$ cat src/rtl/llc_lookup_arbiter.sv
// Round-robin arbiter for the shared LLC tag/state lookup pipeline, with set-hazard blocking via an in-order in-flight table.
// Optional build macro LLC_ARB_RSP_PRIO_EN: requester 0 gets fixed priority over the round-robin group.
module llc_lookup_arbiter #(
    parameter int NUM_REQ      = 4,
    parameter int SRC_BITS     = 2,
    parameter int SET_BITS     = 9,
    parameter int MAX_INFLIGHT = 4
) (
    input  logic                          clk,
    input  logic                          rst,
    input  logic [NUM_REQ-1:0]            req_valid,
    input  logic [NUM_REQ*SET_BITS-1:0]   req_set,
    output logic [NUM_REQ-1:0]            req_ready,
    output logic                          out_valid,
    input  logic                          out_ready,
    output logic [SET_BITS-1:0]           out_set,
    output logic [SRC_BITS-1:0]           out_src,
    input  logic                          retire_valid,
    output logic [$clog2(MAX_INFLIGHT):0] inflight_cnt,
    output logic                          err_retire_empty
);
    localparam int PTR_BITS = $clog2(MAX_INFLIGHT);
    localparam int CNT_BITS = PTR_BITS + 1;

    logic [MAX_INFLIGHT-1:0] r_tbl_valid;
    logic [SET_BITS-1:0]     r_tbl_set [MAX_INFLIGHT];
    logic [PTR_BITS-1:0]     r_head;
    logic [PTR_BITS-1:0]     r_tail;
    logic [CNT_BITS-1:0]     r_cnt;
    logic [SRC_BITS-1:0]     r_rr_ptr;
    logic                    r_out_valid;
    logic [SET_BITS-1:0]     r_out_set;
    logic [SRC_BITS-1:0]     r_out_src;
    logic                    r_err;

    logic [NUM_REQ-1:0]      w_elig;
    logic [NUM_REQ-1:0]      w_rr_elig;
    logic                    w_found;
    logic [SRC_BITS-1:0]     w_gnt_idx;
    logic                    w_can_grant;
    logic                    w_grant;
    logic                    w_rr_update;
    logic                    w_retire;
    logic [SET_BITS-1:0]     w_gnt_set;

    // A requester is blocked if its set matches any valid entry, including one retiring this cycle.
    genvar gi, gj;
    generate
        for (gi = 0; gi < NUM_REQ; gi++) begin : g_hazard
            logic [MAX_INFLIGHT-1:0] w_hit;
            for (gj = 0; gj < MAX_INFLIGHT; gj++) begin : g_entry
                assign w_hit[gj] = r_tbl_valid[gj] &&
                                   (r_tbl_set[gj] == req_set[SET_BITS*(gi+1)-1 -: SET_BITS]);
            end
            assign w_elig[gi] = req_valid[gi] && !(|w_hit);
        end
    endgenerate

`ifdef LLC_ARB_RSP_PRIO_EN
    assign w_rr_elig = w_elig & ~NUM_REQ'(1);
`else
    assign w_rr_elig = w_elig;
`endif

    always_comb begin : p_arb
        logic [SRC_BITS-1:0] scan;
        w_found   = 1'b0;
        w_gnt_idx = '0;
        scan      = '0;
        for (int k = 0; k < NUM_REQ; k++) begin
            scan = r_rr_ptr + SRC_BITS'(k);
            if (!w_found && w_rr_elig[scan]) begin
                w_found   = 1'b1;
                w_gnt_idx = scan;
            end
        end
`ifdef LLC_ARB_RSP_PRIO_EN
        if (w_elig[0]) begin
            w_found   = 1'b1;
            w_gnt_idx = '0;
        end
`endif
    end

    assign w_can_grant = !rst && (!r_out_valid || out_ready) &&
                         (r_cnt < CNT_BITS'(MAX_INFLIGHT));
    assign w_grant     = w_can_grant && w_found;
    assign w_gnt_set   = req_set[w_gnt_idx*SET_BITS +: SET_BITS];
    assign w_retire    = retire_valid && (r_cnt != '0);
    assign req_ready   = w_grant ? (NUM_REQ'(1) << w_gnt_idx) : '0;

`ifdef LLC_ARB_RSP_PRIO_EN
    assign w_rr_update = w_grant && (w_gnt_idx != '0);
`else
    assign w_rr_update = w_grant;
`endif

    always_ff @(posedge clk) begin
        if (rst) begin
            r_tbl_valid <= '0;
            r_head      <= '0;
            r_tail      <= '0;
            r_cnt       <= '0;
            r_rr_ptr    <= '0;
            r_out_valid <= 1'b0;
            r_out_set   <= '0;
            r_out_src   <= '0;
            r_err       <= 1'b0;
        end else begin
            if (w_grant) begin
                r_out_valid         <= 1'b1;
                r_out_set           <= w_gnt_set;
                r_out_src           <= w_gnt_idx;
                r_tbl_valid[r_tail] <= 1'b1;
                r_tbl_set[r_tail]   <= w_gnt_set;
                r_tail              <= r_tail + 1'b1;
            end else if (out_ready) begin
                r_out_valid <= 1'b0;
            end

            if (w_rr_update)
                r_rr_ptr <= w_gnt_idx + 1'b1;

            // head and tail only coincide when empty or full, so these writes never collide
            if (w_retire) begin
                r_tbl_valid[r_head] <= 1'b0;
                r_head              <= r_head + 1'b1;
            end

            if (retire_valid && (r_cnt == '0))
                r_err <= 1'b1;

            case ({w_grant, w_retire})
                2'b10:   r_cnt <= r_cnt + 1'b1;
                2'b01:   r_cnt <= r_cnt - 1'b1;
                default: r_cnt <= r_cnt;
            endcase
        end
    end

    assign out_valid        = r_out_valid;
    assign out_set          = r_out_set;
    assign out_src          = r_out_src;
    assign inflight_cnt     = r_cnt;
    assign err_retire_empty = r_err;

endmodule
$ cat config.mk
export PLATFORM = asap7
export DESIGN_NAME = llc_lookup_arbiter
export DESIGN_NICKNAME = d
export VERILOG_FILES = /design/src/rtl/llc_lookup_arbiter.sv
export SDC_FILE = /design/constraint.sdc
export NUM_CORES = 1
export LEC_CHECK = 0
export BUFFER_PORTS_ARGS = -buffer_cell BUFx2_ASAP7_75t_R
export CAP_MARGIN = 20
export CORE_MARGIN = 1
export CORE_UTILIZATION = 40
export CORNER = WC
export DETAILED_ROUTE_END_ITERATION = 10
export HOLD_SLACK_MARGIN = 15.0
export PLACE_DENSITY = 0.71
export SETUP_SLACK_MARGIN = 20.0
export SYNTH_ARGS = -nofsm -noshare
export SYNTH_HDL_FRONTEND = slang
export SYNTH_SLANG_ARGS = --single-unit
$ cat constraint.sdc
# times in ps, capacitances in fF
create_clock -name clk -period 2340 [get_ports clk]
set_input_delay 468 -clock clk [delete_from_list [all_inputs] [get_ports clk]]
set_output_delay 468 -clock clk [all_outputs]
set_load 2 [all_outputs]
### Yosys cells after proc, flatten, opt, wreduce, memory -nomap -nowiden

Memories as Yosys holds them, arrays and structs flattened.
Cells that the tools add are included.

* $add $sub $neg: 8
* $mul: 1
* $lt $le $gt $ge: 9
* eq/ne operators: 18
* shifts and indexed selects: 2
* mux-type cells: 30
* bitwise logic cells: 3
* reduce and logical (&&, ||, !) cells: 48

Operator list (count)
* $eq 9x9->1: 16
* $shiftx 36x7->9: 1
* $logic_and 1x1->1: 30
* $lt 2x3->1 const B: 6
* $mux 4: 4
* $reduce_or 4->1: 4
* $mux 1: 15
* $logic_not 1->1: 9
* $add 2x1->2 const B: 4
* $bmux 1 s2: 4
* $mux 2: 4
* $mul 2x4->6 const B: 1
* $pmux 3 s2: 1
* $add 2x2->2 const B: 2
* $and 4x4->4: 1
* $demux 1 s2: 2
* $ge 2x1->1 const B: 2
* $not 4->4: 1
* $or 4x4->4: 1
* $reduce_bool 2->1: 2
* $shl 1x2->4 const A: 1
* $add 3x1->3 const B: 1
* $logic_not 3->1: 1
* $lt 3x3->1 const B: 1
* other kinds (5): 5

* flip-flop bits (word level): 26
* memory bits (writable): 36
* output and inout bits: 20
* memories: 1

Memories
* r_tbl_set: depth 4, bits a word 9, read ports 4, clocked after memory_dff 0, wr ports 1, RTL line 26 `logic [SET_BITS-1:0] r_tbl_set [MAX_INFLIGHT];`

### Logic depth before layout (Yosys ltp)

Gate-level depths: netlist (run 1).

* depth after elaboration: 22
* depth in mapped cells: 12

### Least setup slack after synthesis (run 1)

No wires, ideal clock.

* path kind: input port to output port
* from: input port req_set[30]
* to: output port req_ready[0]
* data arrival time: 938.6 ps
* data required time: 1872.0 ps
* slack: 933.4 ps
* cell stages on the path: 11
* path buffers: 3
* cell sequence: BUFx2 XOR2x2 AND4x1 AO33x2 OR4x1 AND4x1 NOR2x1 NAND2x1 BUFx2 OA211x2 BUFx2

* cells in the longest elaborated chain, start to end: 19
* elaborated cells on any way between the ends: 36

RTL lines
* start, declared: RTL line 12 `input logic [NUM_REQ*SET_BITS-1:0] req_set,`
* $eq 9x9->1: RTL line 53 `(r_tbl_set[gj] == req_set[SET_BITS*(gi+1)-1 -: SET_BITS]);`
* $logic_and 1x1->1: RTL line 52 `assign w_hit[gj] = r_tbl_valid[gj] &&`
* $reduce_or 4->1 *: RTL line 55 `assign w_elig[gi] = req_valid[gi] && !(|w_hit);`
* $logic_not 1->1 *: RTL line 55
* $logic_and 1x1->1 *: RTL line 55
* $bmux 1 s2: RTL line 72 `if (!w_found && w_rr_elig[scan]) begin`
* $mux 1 (not written as such): RTL line 72
* $mux 1: RTL line 72
* [3 not listed]
* $logic_not 1->1: RTL line 72
* $logic_and 1x1->1: RTL line 72
* $mux 1: RTL line 72
* $logic_not 1->1: RTL line 72
* $logic_and 1x1->1: RTL line 72
* $mux 2 or $mux 1 (tied branches): RTL line 72
* $shl 1x2->4 or $logic_and 1x1->1 (tied branches): RTL line 90, 87
* $mux 4 *: RTL line 90 `assign req_ready = w_grant ? (NUM_REQ'(1) << w_gnt_idx) : '0;`
* end, declared: RTL line 13 `output logic [NUM_REQ-1:0] req_ready,`

Mark *: on every way between the ends. The rest lies on a longest branch, timed or not. The select of a mux whose other input is x is not followed.

### Final worst setup path (run 1)

* from: input port req_set[11]
* to: output port req_ready[2]

Same word-level chain as after synthesis.

==> results.toml, run 1 <==
[route]
vias = 5525
route.m4.wl_um = 177
drt_iter0_markers = 154
antenna_left = 0
drt_first_pass_iters = 4
drt-m2-wl_um = 695
wl_m3_um = 966
viasPerCell = 8.007
routed_wirelength_um = 1902
routedWlPerCell_um = 2.757
route.detailed.drc = 0

[clock_network]
cts_tree = "built"
cts_sinks = 62
root_buffer = "BUFx4"
ctsHoldBuffers = 0
cts_buffers = 9
clk_pin_slew_ps = 31
cts_setup_buffers = 0
clock_path_buffers = 2
htreeDepth = 3
clock_latency_ps = 92
post_cts_resize_count = 0

[yosys]
synth-seq-cells = 62
syn_area_per_cell_um2 = 0.1407
syn_nets = 592
syn_area_um2 = 77.10
ys_types = 33
syn_inst = 548
synth-seq-area-share_pct = 23.45
yosysWarnings = 1

[setup_path]
crit_type = "in -> out"
cpLargestDelayFamily = "simple AND/OR/NAND/NOR gates"
end_kind = "primary output"
crit_chain = "BUFx2 > XNOR2x2 > OR4x1 > OR4x1 > NAND2x1 > OA21x2 > AO21x1 > NOR2x1 > OR3x1 > INVx1 > BUFx2"
cp_max_fo = 21
crit_required_ps = 1872
slowest_stage = "NOR2x1"
critPathBufInv = 3
r2r-start = "r_tbl_set[1][3]"
arrival_ps = 1171
cp-startpoint = "req_set[11]"
cp-start-kind = "primary input"
slowest_delay_ps = 166

[job]
max_cap_viol_count = 0

[layout]
layout_commonest_cell = "XNOR2x2"
final_nets = 627
final_cells = 690
layout-drive-gt1-share_pct = 51.19
final_area_um2 = 84.26
layout_common_cells = "XNOR2x2, BUFx2, DFFHQNx1, XOR2x2, NAND2x1"
area_growth_pct = 9.285
n_antenna_cell = 0

[power_and_ir_drop]
p_leak_nw = 874.8
total_power_w = 0.0001637
power.density_mw_per_mm2 = 1943
peakVddDrop_mv = 0.4492

[place]
hpwlAfterDp_um = 1514
place_area_um2 = 81.30
place_congestion = 0.6720
place_inst = 674
port_buffers = 63

[die]
die_w_um = 15.88
initial_core_util_pct = 40.50
rows = 51
die_y_um = 15.88
pin_count = 64
die_area_um2 = 252.3
coreArea_um2 = 190.4

[sta]
fin_crit_ps = 1639
relSlewSlack_pct = 20.61
finalHoldViolCount = 0
skew_ps = 7.027
drv_slew = 0
worstMarginPinSlew_ps = 254.0
setup_tns_ps = 0
finalSetupViolations = 0
rsz0062_at_grt = "false"
period_share_pct = 70.05
max_freq_mhz = 610.1

[worst_hold_path]
hold_start = "out_src[1]"
worstHoldPathType = "reg -> reg"

[global_route]
grt_pass1_wl_um = 2813
grt_max_degree = 22
grt_usage_pct = 9.148
grt_pass1_vias = 5128
gr-total-overflow = 0

[run_status]
status = "finished, final reports clean"
-- cells by family after synthesis --
group           synth area share [%]
buf+inv                        6.524
flops                          23.45
simple gates                   18.00
compound gates                 23.32
xor+xnor                       28.71
-- area by class of cell --
type,instances,area [um^2]
well taps,102,2.974
repair buffers,63,4.593
inverters,38,1.662
flip-flops and latches,62,18.08
multi-input cells,409,53.99
clock buffers,16,2.960
fillers,872,106.1
-- cell usage after synthesis --
| master | n | area [um^2] |
|---|---|---|
| BUFx4f | 2 | 0.2333 |
| AND2x2 | 8 | 0.6998 |
| OR3x1 | 11 | 0.9623 |
| OAI21x1 | 1 | 0.1166 |
| OR4x1 | 23 | 2.347 |
| AOI21x1 | 4 | 0.4666 |
| BUFx3 | 10 | 0.8748 |
| AO221x1 | 13 | 1.895 |
| BUFx2 | 23 | 1.677 |
| OA31x2 | 1 | 0.2187 |
| NOR2x1 | 11 | 0.9623 |
| OA221x2 | 36 | 8.398 |
| NOR3x1 | 1 | 0.1604 |
| INVx1 | 38 | 1.662 |
| OR5x1 | 2 | 0.2333 |
| DFFHQNx1 | 62 | 18.08 |
| AO21x1 | 28 | 2.449 |
| AND3x1 | 18 | 1.575 |
| AO22x1 | 2 | 0.2624 |
| NAND2x1 | 46 | 4.024 |
| OR2x2 | 5 | 0.4374 |
| OA211x2 | 3 | 0.3499 |
| AO33x2 | 1 | 0.1458 |
| OA33x2 | 1 | 0.1458 |
| AOI211x1 | 2 | 0.3499 |
| XNOR2x2 | 79 | 12.67 |
| AND5x1 | 2 | 0.2333 |
| AND4x1 | 22 | 2.245 |
| OA21x2 | 28 | 2.858 |
| AOI22x1 | 1 | 0.1458 |
| XOR2x2 | 59 | 9.462 |
| BUFx6f | 4 | 0.5832 |
| OA222x2 | 1 | 0.1750 |
-- flip-flops by register name, summed over array words and instances (netlist names) --
name	cells
out_valid	1
r_rr_ptr	2
inflight_cnt	3
r_tbl_valid	4
r_tbl_set	36
err_retire_empty	1
out_src	2
r_head	2
out_set	9
r_tail	2
-- path summary, 6_finish.rpt --
path	to	slack, ps	cells after the start
setup / recovery	req_ready[2]	701	11
hold / removal	out_src[1]	87	1
setup reg to reg	out_set[2]	1458	9
hold reg to reg	out_src[1]	87	1
-- metal layers --
metal / vias to the layer above / track usage (%) / share of wire [%]
M1: 2010 / - / -
M2: 3086 / 20.40 / 37
M3: 375 / 19.32 / 51
M4: 54 / 1.822 / 9.3
M5: 0 / 2.665 / 3.3
M6: 0 / 0 / 0
M7: - / 0 / 0
-- power by group --
part           switching [W]  internal (W)  leakage (nW)
clock             0.00000946     0.0000202          59.2
combinational      0.0000254     0.0000506           626
sequential         0.0000177     0.0000394           189
total              0.0000526      0.000110           875
-- through the flow --
stage                     setup WS (ps)  hold slack [ps]  util [%]
after global placement            719.3            86.84     42.71
after global routing              680.0            92.08     44.26
after detailed placement          709.8            86.36     42.71
final                             700.9            86.95     44.26
after floorplan                   933.4            83.15         -
after CTS                         709.4            88.26     44.26
No activity file was read; power rests on OpenSTA's default activity.
==> inputs of run 2 (changes only) <==
clock period = 1610 ps   (was 2340 ps; I/O delays follow)
==> run 2 against run 1 <==
Clock-buffer cell count shrank 5. Register-to-register slack lost 710 ps. Sequential share of layout area grew 0.23 points. First-iteration DRC count shrank 40%. Sequential cell count is the same. Final area shrank 1.0%. Die area is the same. Power grew 37%. Clock power grew 4%. Non-clock buffer count grew 1. Critical path type unchanged. Critical endpoint unchanged.
==> results.toml, run 2 (same netlist as run 1, synthesis figures left out) <==
[clock_network]
cts_setup_buffers = 0
post_cts_resize_count = 0
root_buffer = "BUFx4"
cts_tree = "built"
ctsHoldBuffers = 0
htreeDepth = 3
cts_buffers = 9
clock_latency_ps = 93
cts_sinks = 62
clk_pin_slew_ps = 33
clock_path_buffers = 2

[die]
rows = 51
initial_core_util_pct = 40.50
die_w_um = 15.88
die_area_um2 = 252.3
pin_count = 64
coreArea_um2 = 190.4
die_y_um = 15.88

[global_route]
grt_pass1_vias = 5115
gr-total-overflow = 0
grt_usage_pct = 9.092
grt_max_degree = 22
grt_pass1_wl_um = 2779

[route]
vias = 5470
viasPerCell = 7.916
antenna_left = 0
drt_iter0_markers = 93
routed_wirelength_um = 1881
drt_first_pass_iters = 3
routedWlPerCell_um = 2.722
route.detailed.drc = 0

[sta]
finalSetupViolations = 0
setup_tns_ps = 0
rsz0062_at_grt = "false"
finalHoldViolCount = 0
fin_crit_ps = 1294
skew_ps = 7.668
worstMarginPinSlew_ps = 248.8
period_share_pct = 80.36
relSlewSlack_pct = 22.24
setup_ws_ps = 316.3
drv_slew = 0
max_freq_mhz = 773.0

[worst_hold_path]
worstHoldPathType = "reg -> reg"

[setup_path]
cp-start-kind = "primary input"
slowest_stage = "AO21x1"
cpLargestDelayFamily = "compound AO/OA/AOI/OAI gates"
arrival_ps = 972
crit_chain = "BUFx2 > XOR2x2 > AND5x1 > AO33x2 > OR4x1 > OA21x2 > AO21x1 > NOR2x1 > BUFx2 > OR3x1 > INVx1 > BUFx2"
end_kind = "primary output"
crit_type = "in -> out"
crit_required_ps = 1288
cp_max_fo = 21
critPathBufInv = 4
worst_path_most_repeated_cell = "BUFx2"
slowest_delay_ps = 120

[power_and_ir_drop]
power.density_mw_per_mm2 = 2699
p_leak_nw = 853.1
total_power_w = 0.0002250
peakVddDrop_mv = 0.6714

[layout]
layout_common_cells = "XNOR2x2, BUFx2, DFFHQNx1, XOR2x2, NAND2x1"
largest_reg_flops = 36
largest_register = "r_tbl_set"
layout-drive-gt1-share_pct = 51.27
layout_commonest_cell = "XNOR2x2"
area_growth_pct = 8.151
n_antenna_cell = 0
final_nets = 628
final_cells = 691

[run_status]
status = "finished, final reports clean"

[place]
hpwlAfterDp_um = 1500
port_buffers = 63
place_inst = 675
place_ws_ps = 323.8
place_congestion = 0.6772

[job]
max_cap_viol_count = 0
## run 2: metrics by stage
stage          cell area [um^2]  utilization (%)  hold slack, ps
2_1_floorplan             77.10                -           83.15
3_3_place_gp              81.37            42.75           86.85
3_5_place_dp              81.37            42.75           86.16
4_1_cts                   83.38            43.80           88.27
5_1_grt                   83.38            43.80           94.58
6_report                  83.38            43.80           86.91
## run 2: worst reg2reg max path: cells and delay by family, from the launching register on
family           cells  stage delay [ps]
XOR/XNOR             1               79
AND/OR/NAND/NOR      5              335
AO/OA/AOI/OAI        3              297
flip-flops           1              137
## run 2: report_power, final
| group | switching (W) | leakage (nW) | internal [W] |
|---|---|---|---|
| clock | 0.0000148 | 36.4 | 0.0000161 |
| sequential | 0.0000255 | 189 | 0.0000573 |
| combinational | 0.0000370 | 627 | 0.0000735 |
| total | 0.0000773 | 853 | 0.000147 |
## run 2: path summary, 6_finish.rpt
| path | endpoint | from | slack (ps) | depth (start not counted) |
|---|---|---|---|---|
| min reg2reg | out_src[1] | out_src[1] | 87 | 1 |
| max reg2reg | r_tbl_set[0][8] | r_tbl_set[1][3] | 744 | 9 |
| min | out_src[1] | out_src[1] | 87 | 1 |
| max | req_ready[2] | req_set[31] | 316 | 12 |
## run 2: per-layer routing
layer,up-vias,routed length (um),track usage (%)
M1,2012,-,-
M2,3071,678,19.58
M3,330,959,19.62
M4,57,179,1.933
M5,0,64,2.748
M6,0,0,0
M7,-,0,0
## run 2: cell type report
type | count | area [um^2]
Tap cell | 102 | 2.974
Timing Repair Buffer | 64 | 4.666
Fill cell | 916 | 107.0
Inverter | 38 | 1.662
Sequential cell | 62 | 18.08
Clock buffer | 11 | 1.560
Multi-Input combinational cell | 409 | 53.99
Clock inverter | 5 | 0.4520
==> inputs of run 3 (changes only) <==
PLACE_DENSITY = 0.73   (was 0.71)
clock period = 1170 ps   (was 1610 ps; I/O delays follow)
==> run 3 against run 2 <==
Largest cell class unchanged. Final area is 0.47% higher. Critical path type unchanged. Core utilization is 0.21 points higher. Largest power group unchanged. Worst setup slack worse by 150 ps. Clock power is 52% higher. Critical endpoint is now req_ready[0].
==> results.toml, run 3 (same netlist as run 1, synthesis figures left out) <==
[layout]
nFillCells = 889
largest_register = "r_tbl_set"
largest_reg_flops = 36
final_cells = 693
layout-drive-gt1-share_pct = 51.44
layout_commonest_cell = "XNOR2x2"
area_growth_pct = 8.661
multi_input_area_um2 = 53.99
n_antenna_cell = 0
layout_common_cells = "XNOR2x2, BUFx2, DFFHQNx1, XOR2x2, NAND2x1"
seqCellArea_um2 = 18.08
final_nets = 630

[clock_network]
cts_buffers = 9
cts_tree = "built"
post_cts_resize_count = 0
clk_pin_slew_ps = 31
cts_setup_buffers = 0
clock_latency_ps = 93
cts_sinks = 62
htreeDepth = 3
root_buffer = "BUFx4"
ctsHoldBuffers = 0
clock_path_buffers = 2

[setup_path]
r2r_setup_slack_ps = 294
cp-start-kind = "primary input"
slowest_stage = "OA211x2"
end_kind = "primary output"
crit_chain = "BUFx2 > XNOR2x2 > OR4x1 > OR4x1 > AND4x1 > AND3x1 > AOI211x1 > NAND2x1 > OA211x2 > BUFx2"
slowest_delay_ps = 80
crit_type = "in -> out"
crit_required_ps = 936
arrival_ps = 771
cp_max_fo = 11

[sta]
max_freq_mhz = 995.1
worstMarginPinSlew_ps = 202.2
fin_crit_ps = 1005
finalSetupViolations = 0
period_share_pct = 85.89
rsz0062_at_grt = "false"
setup_tns_ps = 0
skew_ps = 7.463
drv_slew = 0
relSlewSlack_pct = 36.80
finalHoldViolCount = 0

[place]
hpwlAfterDp_um = 1499
place_congestion = 0.6256
place_inst = 677
port_buffers = 63

[worst_hold_path]
worstHoldPathType = "reg -> reg"

[power_and_ir_drop]
p_leak_nw = 861.0
total_power_w = 0.0003138
p_switching_w = 0.0001051
p_int_w = 0.0002079
peakVddDrop_mv = 1.099
power.share.sequential_pct = 36.2
pwr-share-clk_pct = 15.0
combinationalPowerShare_pct = 48.8
power.density_mw_per_mm2 = 3746
swShare_pct = 33.49

[die]
rows = 51
pin_count = 64
die_y_um = 15.88
initial_core_util_pct = 40.50
die_area_um2 = 252.3
die_w_um = 15.88
coreArea_um2 = 190.4

[route]
antenna_left = 0
vias = 5559
routedWlPerCell_um = 2.771
drt_first_pass_iters = 4
route.detailed.drc = 0
drt_iter0_markers = 165
routed_wirelength_um = 1920
viasPerCell = 8.022

[global_route]
grt_usage_pct = 9.241
grt_pass1_vias = 5086
gr-total-overflow = 0
grt_max_degree = 22
grt_pass1_wl_um = 2803

[job]
max_cap_viol_count = 0

[run_status]
status = "finished, final reports clean"
run 3: changes by cell type in the layout (fill, tap and decap cells not counted):
cell / before / now
BUFx2: 64 / 66
BUFx4f: 0 / 1
INVx5: 3 / 1
INVx3: 2 / 1
BUFx10: 1 / 3
run 3: final timing paths:
path	from	endpoint	cells after the start
setup reg to reg	r_tbl_set[1][3]	r_tbl_set[0][8]	10
hold / removal	out_src[1]	out_src[1]	1
setup / recovery	req_set[7]	req_ready[0]	10
hold reg to reg	out_src[1]	out_src[1]	1
run 3: per-stage QoR:
step / setup slack (ps) / hold slack, ps / utilization [%] / instance area [um^2]
2_1_floorplan: 231.4 / 83.15 / - / 77.10
3_3_place_gp: 180.3 / 86.39 / 42.82 / 81.52
3_5_place_dp: 169.8 / 85.94 / 42.82 / 81.52
4_1_cts: 169.0 / 88.37 / 44.01 / 83.78
5_1_grt: 145.1 / 90.86 / 44.01 / 83.78
6_report: 165.1 / 86.90 / 44.01 / 83.78
run 3: per-layer routing:
layer,track usage (%),routed length [um]
M2,21.09,724
M3,18.54,935
M4,2.250,189
M5,3.044,71
M6,0,0
M7,0,0
run 3: worst max-delay path: cells and delay by family:
kind	cells	cell delay (ps)
AO/OA/AOI/OAI	2	129
XOR/XNOR	1	62
buffers and inverters	2	74
AND/OR/NAND/NOR	5	268
run 3: area by class of cell:
class,instances,area share (%)
Multi-Input combinational cell,409,64.44
Sequential cell,62,21.58
Timing Repair Buffer,66,5.743
Tap cell,102,3.550
Clock buffer,14,2.489
Inverter,38,1.984
Clock inverter,2,0.2088
run 3: power by group through the flow:
stage | Sequential, W | Combinational [W] | Clock [W]
after global placement | 0.000114 | 0.000150 | 0
after detailed placement | 0.000115 | 0.000152 | 0
after floorplan | 0.000101 | 0.000145 | 0
final | 0.000114 | 0.000153 | 0.0000470
after CTS | 0.000113 | 0.000152 | 0.0000472
after global routing | 0.000115 | 0.000158 | 0.0000491
